[src/rtl/ssd1306_i2c_tx_if.sv]
// Request/response and I2C pin bundle between a host and the SSD1306 I2C write transmitter.
// The master side is the host plus the bus environment; it also supplies the sampled SDA level.
interface ssd1306_i2c_tx_if;
  logic [7:0] tx_ctrl;
  logic [7:0] tx_data;
  logic       tx_start;
  logic       tx_done;
  logic       ack_err;
  logic       scl;
  logic       sda_low;
  logic       sda_in;

  modport master (
    output tx_ctrl, tx_data, tx_start, sda_in,
    input  tx_done, ack_err, scl, sda_low
  );

  modport slave (
    input  tx_ctrl, tx_data, tx_start, sda_in,
    output tx_done, ack_err, scl, sda_low
  );
endinterface

[src/rtl/ssd1306_i2c_tx.sv]
// Single-transaction I2C writer for an SSD1306: START, address+W, control byte, data byte, STOP.
// Every pin level is registered and changes only on quarter-SCL ticks.
module ssd1306_i2c_tx #(
  parameter logic [6:0] SLAVE_ADDR = 7'h3C,
  parameter int         QUARTER    = 125
) (
  input logic             clk,
  input logic             rst,
  ssd1306_i2c_tx_if.slave bus
);

  typedef enum logic [2:0] {
    S_IDLE  = 3'd0,
    S_START = 3'd1,
    S_ADDR  = 3'd2,
    S_CTRL  = 3'd3,
    S_DATA  = 3'd4,
    S_STOP  = 3'd5
  } state_t;

  localparam logic [11:0] Q_LAST    = 12'(QUARTER - 1);
  localparam logic [7:0]  ADDR_BYTE = {SLAVE_ADDR, 1'b0};

  state_t      state_r;
  logic [11:0] qcnt_r;
  logic [1:0]  qtr_r;
  logic [3:0]  bit_r;
  logic [7:0]  ctrl_r;
  logic [7:0]  data_r;
  logic        nack_r;
  logic        tx_done_r;
  logic        ack_err_r;
  logic        scl_r;
  logic        sda_low_r;

  logic        tick_s;
  state_t      nxt_state_s;
  logic [1:0]  nxt_qtr_s;
  logic [3:0]  nxt_bit_s;
  logic        nack_s;
  logic [7:0]  nxt_byte_s;

  // Pin levels {scl, sda_low} for a given position inside the transaction.
  function automatic logic [1:0] pins(input state_t st, input logic [1:0] q,
                                      input logic [3:0] b, input logic [7:0] byte_v);
    logic [1:0] r;
    logic [2:0] idx;
    r   = 2'b10;
    idx = 3'd7 - b[2:0];
    case (st)
      S_START: begin
        case (q)
          2'd0:    r = 2'b10;
          2'd1:    r = 2'b11;
          2'd2:    r = 2'b11;
          default: r = 2'b01;
        endcase
      end
      S_ADDR, S_CTRL, S_DATA: begin
        r[1] = (q == 2'd1) || (q == 2'd2);
        r[0] = (b == 4'd8) ? 1'b0 : ~byte_v[idx];
      end
      S_STOP: begin
        case (q)
          2'd0:    r = 2'b01;
          2'd1:    r = 2'b11;
          default: r = 2'b10;
        endcase
      end
      default: r = 2'b10;
    endcase
    return r;
  endfunction

  assign tick_s = (qcnt_r == Q_LAST);

  // Position the FSM moves to on the next quarter tick, plus the ACK-slot NACK capture.
  always_comb begin
    nxt_state_s = state_r;
    nxt_qtr_s   = qtr_r + 2'd1;
    nxt_bit_s   = bit_r;
    if (((state_r == S_ADDR) || (state_r == S_CTRL) || (state_r == S_DATA)) &&
        (bit_r == 4'd8) && (qtr_r == 2'd1)) begin
      nack_s = nack_r | bus.sda_in;
    end else begin
      nack_s = nack_r;
    end
    if (qtr_r == 2'd3) begin
      case (state_r)
        S_START: begin
          nxt_state_s = S_ADDR;
          nxt_bit_s   = 4'd0;
        end
        S_ADDR, S_CTRL, S_DATA: begin
          if (bit_r == 4'd8) begin
            nxt_bit_s = 4'd0;
            // A NACK on any byte abandons the rest and closes the bus.
            if (nack_r || (state_r == S_DATA)) begin
              nxt_state_s = S_STOP;
            end else if (state_r == S_ADDR) begin
              nxt_state_s = S_CTRL;
            end else begin
              nxt_state_s = S_DATA;
            end
          end else begin
            nxt_bit_s = bit_r + 4'd1;
          end
        end
        S_STOP:  nxt_state_s = S_IDLE;
        default: nxt_state_s = S_IDLE;
      endcase
    end else begin
      nxt_state_s = state_r;
    end
  end

  // Byte shifted out in the state the FSM is about to enter.
  always_comb begin
    case (nxt_state_s)
      S_ADDR:  nxt_byte_s = ADDR_BYTE;
      S_CTRL:  nxt_byte_s = ctrl_r;
      S_DATA:  nxt_byte_s = data_r;
      default: nxt_byte_s = 8'h00;
    endcase
  end

  // Transaction FSM with registered pin, status and latch outputs.
  always_ff @(posedge clk or posedge rst) begin
    if (rst) begin
      state_r   <= S_IDLE;
      qcnt_r    <= 12'd0;
      qtr_r     <= 2'd0;
      bit_r     <= 4'd0;
      ctrl_r    <= 8'h00;
      data_r    <= 8'h00;
      nack_r    <= 1'b0;
      tx_done_r <= 1'b1;
      ack_err_r <= 1'b0;
      scl_r     <= 1'b1;
      sda_low_r <= 1'b0;
    end else begin
      case (state_r)
        S_IDLE: begin
          qcnt_r    <= 12'd0;
          ack_err_r <= 1'b0;
          if (bus.tx_start) begin
            state_r   <= S_START;
            qtr_r     <= 2'd0;
            bit_r     <= 4'd0;
            nack_r    <= 1'b0;
            ctrl_r    <= bus.tx_ctrl;
            data_r    <= bus.tx_data;
            tx_done_r <= 1'b0;
            {scl_r, sda_low_r} <= pins(S_START, 2'd0, 4'd0, 8'h00);
          end else begin
            tx_done_r <= 1'b1;
            {scl_r, sda_low_r} <= 2'b10;
          end
        end
        default: begin
          ack_err_r <= 1'b0;
          if (tick_s) begin
            qcnt_r  <= 12'd0;
            state_r <= nxt_state_s;
            qtr_r   <= nxt_qtr_s;
            bit_r   <= nxt_bit_s;
            {scl_r, sda_low_r} <= pins(nxt_state_s, nxt_qtr_s, nxt_bit_s, nxt_byte_s);
            if (nxt_state_s == S_IDLE) begin
              tx_done_r <= 1'b1;
              ack_err_r <= nack_s;
              nack_r    <= 1'b0;
            end else begin
              nack_r    <= nack_s;
            end
          end else begin
            qcnt_r <= qcnt_r + 12'd1;
          end
        end
      endcase
    end
  end

  assign bus.tx_done = tx_done_r;
  assign bus.ack_err = ack_err_r;
  assign bus.scl     = scl_r;
  assign bus.sda_low = sda_low_r;

endmodule

[src/flat_wrapper.sv]
// flat-port wrapper written by rule: the top's interface ports become plain ports
module ssd1306_i2c_tx_flat 
#(
  parameter logic [6:0] SLAVE_ADDR = 7'h3C,
  parameter int         QUARTER    = 125
)
  (clk, rst, bus_tx_ctrl, bus_tx_data, bus_tx_start, bus_sda_in, bus_tx_done, bus_ack_err, bus_scl, bus_sda_low);
  ssd1306_i2c_tx_if bus_i ();
  input logic clk;
  input logic rst;
  input wire logic [$bits(bus_i.tx_ctrl)-1:0] bus_tx_ctrl;
  input wire logic [$bits(bus_i.tx_data)-1:0] bus_tx_data;
  input wire logic [$bits(bus_i.tx_start)-1:0] bus_tx_start;
  input wire logic [$bits(bus_i.sda_in)-1:0] bus_sda_in;
  output wire logic [$bits(bus_i.tx_done)-1:0] bus_tx_done;
  output wire logic [$bits(bus_i.ack_err)-1:0] bus_ack_err;
  output wire logic [$bits(bus_i.scl)-1:0] bus_scl;
  output wire logic [$bits(bus_i.sda_low)-1:0] bus_sda_low;
  assign bus_i.tx_ctrl = bus_tx_ctrl;
  assign bus_i.tx_data = bus_tx_data;
  assign bus_i.tx_start = bus_tx_start;
  assign bus_i.sda_in = bus_sda_in;
  assign bus_tx_done = bus_i.tx_done;
  assign bus_ack_err = bus_i.ack_err;
  assign bus_scl = bus_i.scl;
  assign bus_sda_low = bus_i.sda_low;
  ssd1306_i2c_tx #(.SLAVE_ADDR(SLAVE_ADDR), .QUARTER(QUARTER)) u_core (.clk(clk), .rst(rst), .bus(bus_i));
endmodule
[config.mk]
export PLATFORM = asap7
export DESIGN_NAME = ssd1306_i2c_tx_flat
export DESIGN_NICKNAME = d
export VERILOG_FILES = /design/src/rtl/ssd1306_i2c_tx_if.sv /design/src/rtl/ssd1306_i2c_tx.sv /design/src/flat_wrapper.sv
export SDC_FILE = /design/constraint.sdc
export NUM_CORES = 1
export LEC_CHECK = 0
export ABC_AREA = 1
export BUFFER_PORTS_ARGS = -buffer_cell BUFx4_ASAP7_75t_R
export CORE_AREA = 1 1 9.2 9.4
export CORNER = WC
export DETAILED_ROUTE_END_ITERATION = 8
export DIE_AREA = 0 0 10.2 10.4
export GPL_TIMING_DRIVEN = 0
export PLACE_DENSITY_LB_ADDON = 0.05
export SETUP_SLACK_MARGIN = 10.0
export SKIP_CTS_REPAIR_TIMING = 1
export SLEW_MARGIN = 30
export SYNTH_ARGS = -nofsm -noshare
export SYNTH_HDL_FRONTEND = slang
export SYNTH_SLANG_ARGS = --single-unit
[constraint.sdc]
# times in ps, capacitances in fF
create_clock -name clk -period 640 [get_ports clk]
set_input_delay 192 -clock clk [delete_from_list [all_inputs] [get_ports clk]]
set_output_delay 192 -clock clk [all_outputs]
set_load 0.5 [all_outputs]
After elaboration in Yosys (flattened, before gate mapping)
Index checks and enable logic that the tools add are counted.

storage, ports and cells
  input bits = 20
  output and inout port bits = 4
  bits in registers = 42
  logic and storage cells = 94

operators by class
  muxes and demuxes = 42
  add/subtract/negate cells = 4
  $lt $le $gt $ge = 1
  bitwise operators = 2
  eq/ne operators = 17
  reductions and logical operators = 17

operator list
  kind                     count
  $mux W12                 2
  $pmux W8 S3              1
  $mux W3                  7
  $mux W4                  5
  $mux W1                  18
  $add A12 B1 Y12 const B  1
  $eq A12 B7 Y1 const B    1
  $eq A3 B2 Y1 const B     4
  $eq A3 B3 Y1 const B     3
  $eq A4 B4 Y1 const B     2
  $pmux W2 S2              2
  $pmux W4 S2              1
  $eq A3 B1 Y1 const B     2
  $logic_not A3 Y1         2
  $mux W2                  3
  $pmux W2 S3              1
  $pmux W3 S2              1
  $reduce_and A2 Y1        3
  $reduce_or A3 Y1         2
  $add A4 B1 Y4 const B    1
  $eq A2 B1 Y1 const B     2
  $eq A2 B2 Y1 const B     2
  $logic_or A1 B1 Y1       4
  $lt A3 B4 Y1 const B     1
  other kinds (10)         12

Longest topological paths before layout
Gate-level depths: netlist of the first run.

  depth after elaboration = 15
  mapped depth = 15
  mapped depth without buffers = 14

Worst setup path after synthesis of the first run
No wires, ideal clock.

  kind = register to register
  from = reg u_core.bit_r[0]
  to = reg u_core.sda_low_r, in the netlist u_core.bus.sda_low
  arrival time = 481.9 ps
  slack = 121.9 ps
  buffers on the path = 0
  cell stages (with the launch flop) = 13
  required time = 603.8 ps
  period minus slack after synthesis = 518.1 ps
  cells stage by stage = DFFASRHQNx1 AND2x2 NAND2x1 INVx2 OAI21x1 OAI22x1 NAND3x2 NOR2x1 NOR2x1 OAI21x1 NAND2x1 OAI21x1 AOI21x1

between the ends
  cells in the longest elaborated chain, start to end = 13

ends and longest elaborated chain
  item                                                                    line                   text
  start: declaration                                                      ssd1306_i2c_tx.sv:27   logic [3:0] bit_r;
  start signal: assignment                                                ssd1306_i2c_tx.sv:166  bit_r <= nxt_bit_s;
  parallel branches: the longest is 10 deep, another holds $add A4 B1 Y4  --
  $pmux W2 S3 *                                                           ssd1306_i2c_tx.sv:50   case (st)
  $mux W1 *                                                               ssd1306_i2c_tx.sv:162  if (tick_s) begin
  $mux W1 *                                                               ssd1306_i2c_tx.sv:142  case (state_r)
  end signal: assignment                                                  ssd1306_i2c_tx.sv:154  {scl_r, sda_low_r} <= pins(S_START, 2'd0, 4'd0, 8'h00);
  end signal: assignment                                                  ssd1306_i2c_tx.sv:167  {scl_r, sda_low_r} <= pins(nxt_state_s, nxt_qtr_s, nxt_bit_s, nxt_byte_s);
  end: declaration                                                        ssd1306_i2c_tx.sv:34   logic sda_low_r;

Mark *: on every way between the ends. The select of a mux whose other input is x is not followed.
A chain may end at the register's enable or synchronous reset.

Worst setup path after layout of the first run
Ends and elaborated chain as after synthesis.

==> out/results.md, run 1 <==
* 17.95% — area added between synthesis and finish
* complete, no violations — status
* 0 — setup violation total in the final timing report
* 106.1 um2 — DIE AREA
* 6.155 — Avg Vias per Cell
* flip-flop — element type at the critical path end
* 1098 um — first-pass GRT wire length
* NOR2x1 (48), DFFASRHQNx1 (42), TIEHIx1 (42) — leading cell types in the layout, fill and taps excluded
* 0.05181 mW — internal cell power
* 72.38 ps — final setup margin
* 0.380 — power share of the clock group
* 0.1989 — M2 track demand over resource in global routing
* 563.3 nW — leakage power figure
* 0.4076 — Seq/Total Area, Yosys
* 0.5797 — tightest slew margin relative to the limit
* 391 — fill cell instance count of the final layout
* 63 ps — CTS clk-pin slew, worst paths
* 24 — io pins
* 42 — total number of clock tree sinks
* M2 — most used routing layer in global routing
* 293 — number of standard cells after synthesis
* 5 — clock buffers created by TritonCTS
* 0 — # diodes
* 697 ps — Req. time, crit path
* 386 — Final #Nets
* 419 — cell count after placement
* 1.000 — ys async rst share
* 2,472 — vias in the first global route
* 1635 nW/um2 — Power Dens Cells
* 66.05 um2 — Core Box Area
* 625 ps — data arrival at the endpoint of the critical path
* 83 ps — source-to-sink clock delay at the later pin of the worst-skew pair
* flip-flop to flip-flop — Crit Path Class
* 39.06 um2 — Synth Cell Area
* 134.5 ps — Worst-Margin Slew
* 12 — FF-to-FF path depth
* 0.5553 — Routability Congestion
* 0.2180 — fraction of layout cells with a size suffix above 1
* 0 — count of pins over their slew limit
* 0 — remaining global-route overflow
* 23 — count of buffers inserted at the top-level ports
* 2 — maximum level of the CTS H-tree
* 0.1333 um2 — average cell area after synthesis
* 45.48 um2 — post-detailed-placement cell area
* flip-flop — critical path startpoint category
* 42 — flop and latch count out of synthesis
* 0.538 — part of the total power dissipated in sequential elements
* BUFx2 — clock tree root buffer cell
* false — setup repair after global routing missed its margin
* 78.15 ps — worst-case setup slack after placement
* 46.07 um2 — final non-filler cell area
* 0.3049 — net switching share of the total power
* 0.083 — combinational share of power
* 0 — final count of hold timing violations
* 10.40 um — Die Span Y
* 427 — Finished Layout Cells
* 0.8869 — share of the clock period used by the worst path
* done — clock tree from TritonCTS
* 3 — Pre-Repair DR Iteration Count
* 2 — Hold Crit Depth
* 9.273 ps — clock tree skew after final layout
* 33 — count of cell types in the netlist
* flip-flop to flip-flop — path category of the worst min-delay check
* 0 — DRC violations left
* NOR2x1 — most common cell after layout, fill and taps aside
* 8 — Max Fanout on Critical Path
* 0.02634 — M4 GRT Util
* 55 — DRT iter0 DRCs
* 0 — reported max-cap violation count
* 1.492 um — WL/cell
* 10.20 um — x dimension of the die
* 0 — antenna viol nets, final
* 0.02297 mW — sw power
* 0.1470 — global-route track usage on M3
* 0.5914 — starting density of the core
* DFFASRHQNx1 — ys flop type
* 30 — Core Rows
* 501.4 um — detailed placement HPWL
* 1 — number of warnings issued by yosys
* 0.5580 mV — peak supply drop
* 1.762 GHz — Fmax
* 567.6 ps — shortest period the worst path allows
* 637 um — final WL
* 0 ps — accumulated negative setup slack
* 2,628 — via count
* 21 — pin count of the biggest net entering global routing
* 0.07976 — GRT Resource Usage Total
* 2 — maximum root-to-sink buffer count
## final cells by class
| cell class | count | area, um2 | share of cell area |
|---|---|---|---|
| Tap cell | 60 | 1.750 | 0.03797 |
| Sequential cell | 42 | 15.92 | 0.3456 |
| Timing Repair Buffer | 25 | 2.843 | 0.06171 |
| Tie cell | 42 | 1.837 | 0.03987 |
| Buffer | 9 | 1.050 | 0.02278 |
| Inverter | 45 | 2.172 | 0.04715 |
| Clock buffer | 6 | 0.4374 | 0.009494 |
| Multi-Input combinational cell | 196 | 19.90 | 0.4320 |
| Clock inverter | 2 | 0.1604 | 0.003481 |
## per-layer routing
metal,wire [um],share of wire
M7,0,0
M6,0,0
M5,18,0.028
M4,54,0.085
M3,307,0.48
M2,256,0.40
## synth_stat cells (2+ instances only)
library cell	n	area (um2)
NOR2x1	48	4.199
DFFASRHQNx1	42	15.92
INVx1	39	1.706
AO21x1	30	2.624
NAND2x1	22	1.925
OAI21x1	18	2.100
AND3x1	16	1.400
AOI21x1	14	1.633
AND2x2	13	1.137
AO22x1	6	0.7873
BUFx2	6	0.4374
OA21x2	6	0.6124
NOR2x2	4	0.5832
INVx2	3	0.1750
AND5x1	2	0.2333
NAND2x2	2	0.2916
NAND3x1	2	0.3208
NAND3x2	2	0.5832
NOR3x1	2	0.3208
OA211x2	2	0.2333
XOR2x2	2	0.3208
## kinds of logic after synthesis
| kind of cell | synth area share |
|---|---|
| compound gates | 0.2150 |
| xor+xnor | 0.008212 |
| buf+inv | 0.08175 |
| flops | 0.4076 |
| other cells | 0.001120 |
| simple gates | 0.2863 |
## state kept, by name, summed over array words and instances (netlist names)
name	flops
u_core.bit_r	4
u_core.bus.ack_err	1
u_core.bus.scl	1
u_core.bus.sda_low	1
u_core.bus.tx_done	1
u_core.ctrl_r	8
u_core.data_r	8
u_core.nack_r	1
u_core.qcnt_r	12
u_core.qtr_r	2
u_core.state_r	3
## per-stage QoR
step | hold slack [ps] | power (mW) | util
2_1_floorplan | 99.87 | 0.04466 | -
3_3_place_gp | 102.9 | 0.04741 | 0.6806
3_5_place_dp | 103.6 | 0.04813 | 0.6885
4_1_cts | 101.9 | 0.07590 | 0.6976
5_1_grt | 103.6 | 0.07810 | 0.6976
6_report | 101.9 | 0.07535 | 0.6976
## power groups by stage
stage	combinational [mW]	clock [mW]	sequential, mW
6_report	0.00624	0.0286	0.0405
5_1_grt	0.00663	0.0310	0.0405
4_1_cts	0.00622	0.0292	0.0405
3_5_place_dp	0.00622	0	0.0419
3_3_place_gp	0.00538	0	0.0420
2_1_floorplan	0.00267	0	0.0420
## path summary, 6_finish.rpt
kind	slack, ps	endpoint	startpoint
min in group asynchronous	114	u_core.qcnt_r[10]	rst
max in group asynchronous	399	u_core.bus.tx_done	rst
max reg2reg	72	u_core.bus.sda_low	u_core.bit_r[0]
max	72	u_core.bus.sda_low	u_core.bit_r[0]
min reg2reg	102	u_core.bus.sda_low	u_core.bus.sda_low
min	102	u_core.bus.sda_low	u_core.bus.sda_low
## worst max-delay path, stage by stage (launching register included)
cell and delay (ps):
DFFASRHQNx1 115, AND2x2 49, NAND2x1 46, INVx2 45
OAI21x1 36, OAI22x1 50, NAND3x2 65, INVx2 32
AOI21x1 24, OAI21x1 18, NAND2x1 24, OAI21x1 17
AOI21x1 19
Power figures use the tool's default switching activity.
==> run 2: changes to the inputs <==
RECOVER_POWER = 100   (was default)
==> run 2 against run 1 <==
Effect of this change:
- utilization down 0.77 points
- sequential power about the same
- worst setup slack worse by 0.57 ps
- cell count unchanged
- register-to-register slack about the same
- global-route usage unchanged
- hold slack worse by 0.23 ps
- wire length up 0.16%
- first-iteration DRC count up 16%
==> out/results.md, run 2 (synthesized netlist as in run 1, its figures left out) <==
* 697 ps — Req. time, crit path, about the same
* NOR2x1 (49), DFFASRHQNx1 (42), TIEHIx1 (42) — leading cell types in the layout, fill and taps excluded, was NOR2x1 (48), DFFASRHQNx1 (42), TIEHIx1 (42)
* 0.2125 — fraction of layout cells with a size suffix above 1, was 0.2180
* 2 — maximum level of the CTS H-tree, unchanged
* 0 — count of pins over their slew limit, unchanged
* flip-flop — critical path startpoint category, unchanged
* 0.5667 — tightest slew margin relative to the limit, was 0.5797
* 64 — DRT iter0 DRCs, was 55
* 0.07976 — GRT Resource Usage Total, unchanged
* u_core.qcnt_r — register with the most flip-flops, unchanged
* 1640 nW/um2 — Power Dens Cells, was 1635 nW/um2
* 101.7 ps — hold slack, was 101.9 ps
* 24 — io pins, unchanged
* 10.20 um — x dimension of the die, unchanged
* 0.02288 mW — sw power, was 0.02297 mW
* 2,472 — vias in the first global route, unchanged
* 30 — Core Rows, unchanged
* 0.07472 mW — Tot Pwr, was 0.07535 mW
* 0 — reported max-cap violation count, unchanged
* flip-flop to flip-flop — path category of the worst min-delay check, unchanged
* 0.3062 — net switching share of the total power, was 0.3049
* 0 — antenna viol nets, final, unchanged
* 0 — DRC violations left, unchanged
* 0.5553 — Routability Congestion, unchanged
* 10.40 um — Die Span Y, unchanged
* NOR2x1 — most common cell after layout, fill and taps aside, unchanged
* 0.542 — part of the total power dissipated in sequential elements, was 0.538
* 8 — Max Fanout on Critical Path, unchanged
* 0 — final count of hold timing violations, unchanged
* 2 — maximum root-to-sink buffer count, unchanged
* 0 ps — accumulated negative setup slack, unchanged
* 638 um — final WL, was 637 um
* 0 — # diodes, unchanged
* 0.05129 mW — internal cell power, was 0.05181 mW
* 12 — max reg flops, unchanged
* 547.5 nW — leakage power figure, was 563.3 nW
* BUFx2 — clock tree root buffer cell, unchanged
* 568.2 ps — shortest period the worst path allows, was 567.6 ps
* 106.1 um2 — DIE AREA, unchanged
* 6.185 — Avg Vias per Cell, was 6.155
* 0.5580 mV — peak supply drop, about the same
* 3 — Pre-Repair DR Iteration Count, unchanged
* flip-flop to flip-flop — Crit Path Class, unchanged
* 82 ps — source-to-sink clock delay at the later pin of the worst-skew pair, was 83 ps
* 0 — remaining global-route overflow, unchanged
* 42 — total number of clock tree sinks, unchanged
* 23 — count of buffers inserted at the top-level ports, unchanged
* 9.037 ps — clock tree skew after final layout, was 9.273 ps
* 501.4 um — detailed placement HPWL, unchanged
* 0.6898 — final standard cell utilization of the core, was 0.6976
* 21 — pin count of the biggest net entering global routing, unchanged
* flip-flop — element type at the critical path end, unchanged
* 16.65% — area added between synthesis and finish, was 17.95%
* 386 — Final #Nets, unchanged
* 0 — setup violation total in the final timing report, unchanged
* 66.05 um2 — Core Box Area, unchanged
* 2,641 — via count, was 2,628
* done — clock tree from TritonCTS, unchanged
* 1098 um — first-pass GRT wire length, unchanged
* 138.7 ps — Worst-Margin Slew, was 134.5 ps
* 0.5914 — starting density of the core, unchanged
* 63 ps — CTS clk-pin slew, worst paths, about the same
* u_core.qcnt_r: 12 flops, u_core.ctrl_r: 8 flops, u_core.data_r: 8 flops — largest registers, unchanged
* false — setup repair after global routing missed its margin, unchanged
* 1.494 um — WL/cell, was 1.492 um
* 625 ps — data arrival at the endpoint of the critical path, about the same
* 0.383 — power share of the clock group, was 0.380
* 0.075 — combinational share of power, was 0.083
* 5 — clock buffers created by TritonCTS, unchanged
* 0.8878 — share of the clock period used by the worst path, was 0.8869
* 1.760 GHz — Fmax, was 1.762 GHz
* complete, no violations — status, unchanged
run 2: path summary, 6_finish.rpt:
path | startpoint | end | slack, ps | cells past startpoint
max in group asynchronous | rst | u_core.bus.tx_done | 247 | 4
worst min-delay path | u_core.bus.sda_low | u_core.bus.sda_low | 102 | 2
worst min register to register | u_core.bus.sda_low | u_core.bus.sda_low | 102 | 2
worst max register to register | u_core.bit_r[0] | u_core.bus.sda_low | 72 | 12
min in group asynchronous | rst | u_core.qcnt_r[10] | 126 | 2
worst max-delay path | u_core.bit_r[0] | u_core.bus.sda_low | 72 | 12
run 2: layout make-up:
type | instances | area [um2]
Multi-Input combinational cell | 196 | 19.84
Sequential cell | 42 | 15.92
Timing Repair Buffer | 25 | 2.493
Tap cell | 60 | 1.750
Clock buffer | 6 | 0.4374
Buffer | 9 | 0.9769
Fill cell | 396 | 20.48
Inverter | 45 | 2.143
Clock inverter | 2 | 0.1604
Tie cell | 42 | 1.837
run 2: metal layers:
metal / routed length (um) / vias to the layer above / global-route usage / part of all wire
M1: - / 1047 / - / -
M2: 259 / 1448 / 0.1989 / 0.41
M3: 307 / 126 / 0.1470 / 0.48
M4: 52 / 20 / 0.02634 / 0.082
M5: 18 / 0 / 0.02274 / 0.028
M6: 0 / 0 / 0 / 0
M7: 0 / - / 0 / 0
run 2: critical path, stage by stage (launching register included):
cell and delay, ps:
DFFASRHQNx1 115, AND2x2 49, NAND2x1 46, INVx2 45, OAI21x1 36, OAI22x1 50, NAND3x2 65, INVx2 32
AOI21x1 24, OAI21x1 18, NAND2x1 24, OAI21x1 17, AOI21x1 19
run 2: power by group through the flow:
stage | combinational (mW) | clock [mW] | sequential [mW]
after global routing | 0.00598 | 0.0310 | 0.0405
final | 0.00559 | 0.0286 | 0.0405
after floorplan | 0.00267 | 0 | 0.0420
after detailed placement | 0.00622 | 0 | 0.0419
after CTS | 0.00622 | 0.0292 | 0.0405
after global placement | 0.00538 | 0 | 0.0420
run 2: per-stage QoR:
stage | cell area [um2] | setup WS, ps | instances
2_1_floorplan | 40.85 | 121.9 | 334
3_3_place_gp | 44.95 | 82.01 | 417
3_5_place_dp | 45.48 | 78.15 | 419
4_1_cts | 46.07 | 71.63 | 427
5_1_grt | 45.56 | 44.90 | 427
6_report | 45.56 | 71.81 | 427
==> run 3: changes to the inputs <==
MAX_ROUTING_LAYER = M5   (was default)
==> run 3 against run 2 <==
Effect of this change:
- power is essentially flat
- cell count is the same
- die area unchanged
- sequential power about the same
- flip-flop and latch count unchanged
- utilization did not move
- fmax up 0.15%
- clock power is essentially flat
- critical path type unchanged
- largest power group unchanged
- highest routed layer unchanged
==> out/results.md, run 3 (synthesized netlist as in run 1, its figures left out) <==
* complete, no violations — status, unchanged
* 1.763 GHz — Fmax, was 1.760 GHz
* done — clock tree from TritonCTS, unchanged
* 697 ps — Req. time, crit path, about the same
* 0.5914 — starting density of the core, unchanged
* 72.64 ps — final setup margin, was 71.81 ps
* 0 — antenna viol nets, final, unchanged
* 419 — cell count after placement, unchanged
* 2 — maximum level of the CTS H-tree, unchanged
* 386 — Final #Nets, unchanged
* 12 — max reg flops, unchanged
* 45.56 um2 — final non-filler cell area, unchanged
* 0.2125 — fraction of layout cells with a size suffix above 1, unchanged
* 16.65% — area added between synthesis and finish, unchanged
* 2 — maximum root-to-sink buffer count, unchanged
* 0.5587 mV — peak supply drop, was 0.5580 mV
* flip-flop to flip-flop — Crit Path Class, unchanged
* 21 — pin count of the biggest net entering global routing, unchanged
* 51 — DRT iter0 DRCs, was 64
* 1640 nW/um2 — Power Dens Cells, about the same
* u_core.qcnt_r: 12 flops, u_core.ctrl_r: 8 flops, u_core.data_r: 8 flops — largest registers, unchanged
* 0 — remaining global-route overflow, unchanged
* 0.383 — power share of the clock group, about the same
* 427 — Finished Layout Cells, unchanged
* 3 — Pre-Repair DR Iteration Count, unchanged
* flip-flop to flip-flop — path category of the worst min-delay check, unchanged
* 8.950 ps — clock tree skew after final layout, was 9.037 ps
* 0.6056 — Routability Congestion, was 0.5553
* 63 ps — CTS clk-pin slew, worst paths, about the same
* 625 ps — data arrival at the endpoint of the critical path, about the same
* 10.20 um — x dimension of the die, unchanged
* 2,467 — vias in the first global route, was 2,472
* 0.02288 mW — sw power, about the same
* 547.5 nW — leakage power figure, unchanged
* 0.6898 — final standard cell utilization of the core, unchanged
* 1100 um — first-pass GRT wire length, was 1098 um
* 6.110 — Avg Vias per Cell, was 6.185
* 0.5668 — tightest slew margin relative to the limit, was 0.5667
* 66.05 um2 — Core Box Area, unchanged
* 0.542 — part of the total power dissipated in sequential elements, about the same
* 0.075 — combinational share of power, about the same
* 101.6 ps — hold slack, was 101.7 ps
* 45.48 um2 — post-detailed-placement cell area, unchanged
* NOR2x1 (49), DFFASRHQNx1 (42), TIEHIx1 (42) — leading cell types in the layout, fill and taps excluded, unchanged
* 501.4 um — detailed placement HPWL, unchanged
* flip-flop — element type at the critical path end, unchanged
* u_core.qcnt_r — register with the most flip-flops, unchanged
* 0.05129 mW — internal cell power, about the same
* 0.3062 — net switching share of the total power, about the same
* 82 ps — source-to-sink clock delay at the later pin of the worst-skew pair, about the same
* 0 ps — accumulated negative setup slack, unchanged
* 10.40 um — Die Span Y, unchanged
* 0 — final count of hold timing violations, unchanged
* 0.8865 — share of the clock period used by the worst path, was 0.8878
* 106.1 um2 — DIE AREA, unchanged
* 0 — # diodes, unchanged
* 396 — fill cell instance count of the final layout, unchanged
* 8 — Max Fanout on Critical Path, unchanged
* 0.1040 — GRT Resource Usage Total, was 0.07976
* 24 — io pins, unchanged
* NOR2x1 — most common cell after layout, fill and taps aside, unchanged
* 138.6 ps — Worst-Margin Slew, was 138.7 ps
* 0 — setup violation total in the final timing report, unchanged
* 2,609 — via count, was 2,641
* 0 — reported max-cap violation count, unchanged
* 0.07472 mW — Tot Pwr, about the same
* 0 — DRC violations left, unchanged
* 638 um — final WL, unchanged
* flip-flop — critical path startpoint category, unchanged
* 5 — clock buffers created by TritonCTS, unchanged
* 78.06 ps — worst-case setup slack after placement, was 78.15 ps
* false — setup repair after global routing missed its margin, unchanged
* BUFx2 — clock tree root buffer cell, unchanged
* 30 — Core Rows, unchanged
* 23 — count of buffers inserted at the top-level ports, unchanged
* 0 — count of pins over their slew limit, unchanged
* 1.494 um — WL/cell, unchanged
* 567.4 ps — shortest period the worst path allows, was 568.2 ps
* 42 — total number of clock tree sinks, unchanged
-- run 3: cell counts in the layout (fill, tap and decap cells not counted) --
Identical to the previous run, type by type.
-- run 3: critical path, cell delays in order (launching register included) --
cell and delay, ps:
DFFASRHQNx1 137, NOR2x2 51, INVx1 42, AOI21x1 38, NAND2x1 26, INVx1 19
AOI21x1 30, NAND3x2 62, INVx2 32, AOI21x1 24, OAI21x1 18, NAND2x1 24
OAI21x1 17, AOI21x1 19
-- run 3: area by class of cell --
type | instances | area (um2) | area share
Buffer | 9 | 0.9769 | 0.02144
Tie cell | 42 | 1.837 | 0.04032
Clock inverter | 2 | 0.1604 | 0.003520
Tap cell | 60 | 1.750 | 0.03840
Timing Repair Buffer | 25 | 2.493 | 0.05472
Clock buffer | 6 | 0.4374 | 0.009600
Inverter | 45 | 2.143 | 0.04704
Multi-Input combinational cell | 196 | 19.84 | 0.4355
Sequential cell | 42 | 15.92 | 0.3494
-- run 3: final timing paths --
check	slack [ps]	start	cells after the start	endpoint
max	73	u_core.qtr_r[0]	13	u_core.bus.sda_low
min	102	u_core.bus.sda_low	2	u_core.bus.sda_low
max reg2reg	73	u_core.qtr_r[0]	13	u_core.bus.sda_low
min reg2reg	102	u_core.bus.sda_low	2	u_core.bus.sda_low
max in group asynchronous	245	rst	4	u_core.bus.tx_done
min in group asynchronous	126	rst	2	u_core.qcnt_r[10]
-- run 3: layer usage --
layer	track usage	up-vias	part of all wire	wire (um)
M7	-	-	0	0
M6	-	0	0	0
M5	0.02156	0	0.027	17
M4	0.01926	18	0.064	41
M3	0.1479	119	0.48	309
M2	0.2055	1425	0.42	270
M1	-	1047	-	-
-- run 3: power groups by stage --
stage | Sequential [mW] | Combinational, mW | Clock, mW
after floorplan | 0.0420 | 0.00267 | 0
after global placement | 0.0420 | 0.00538 | 0
after detailed placement | 0.0419 | 0.00622 | 0
after CTS | 0.0405 | 0.00622 | 0.0292
after global routing | 0.0405 | 0.00598 | 0.0310
final | 0.0405 | 0.00560 | 0.0286
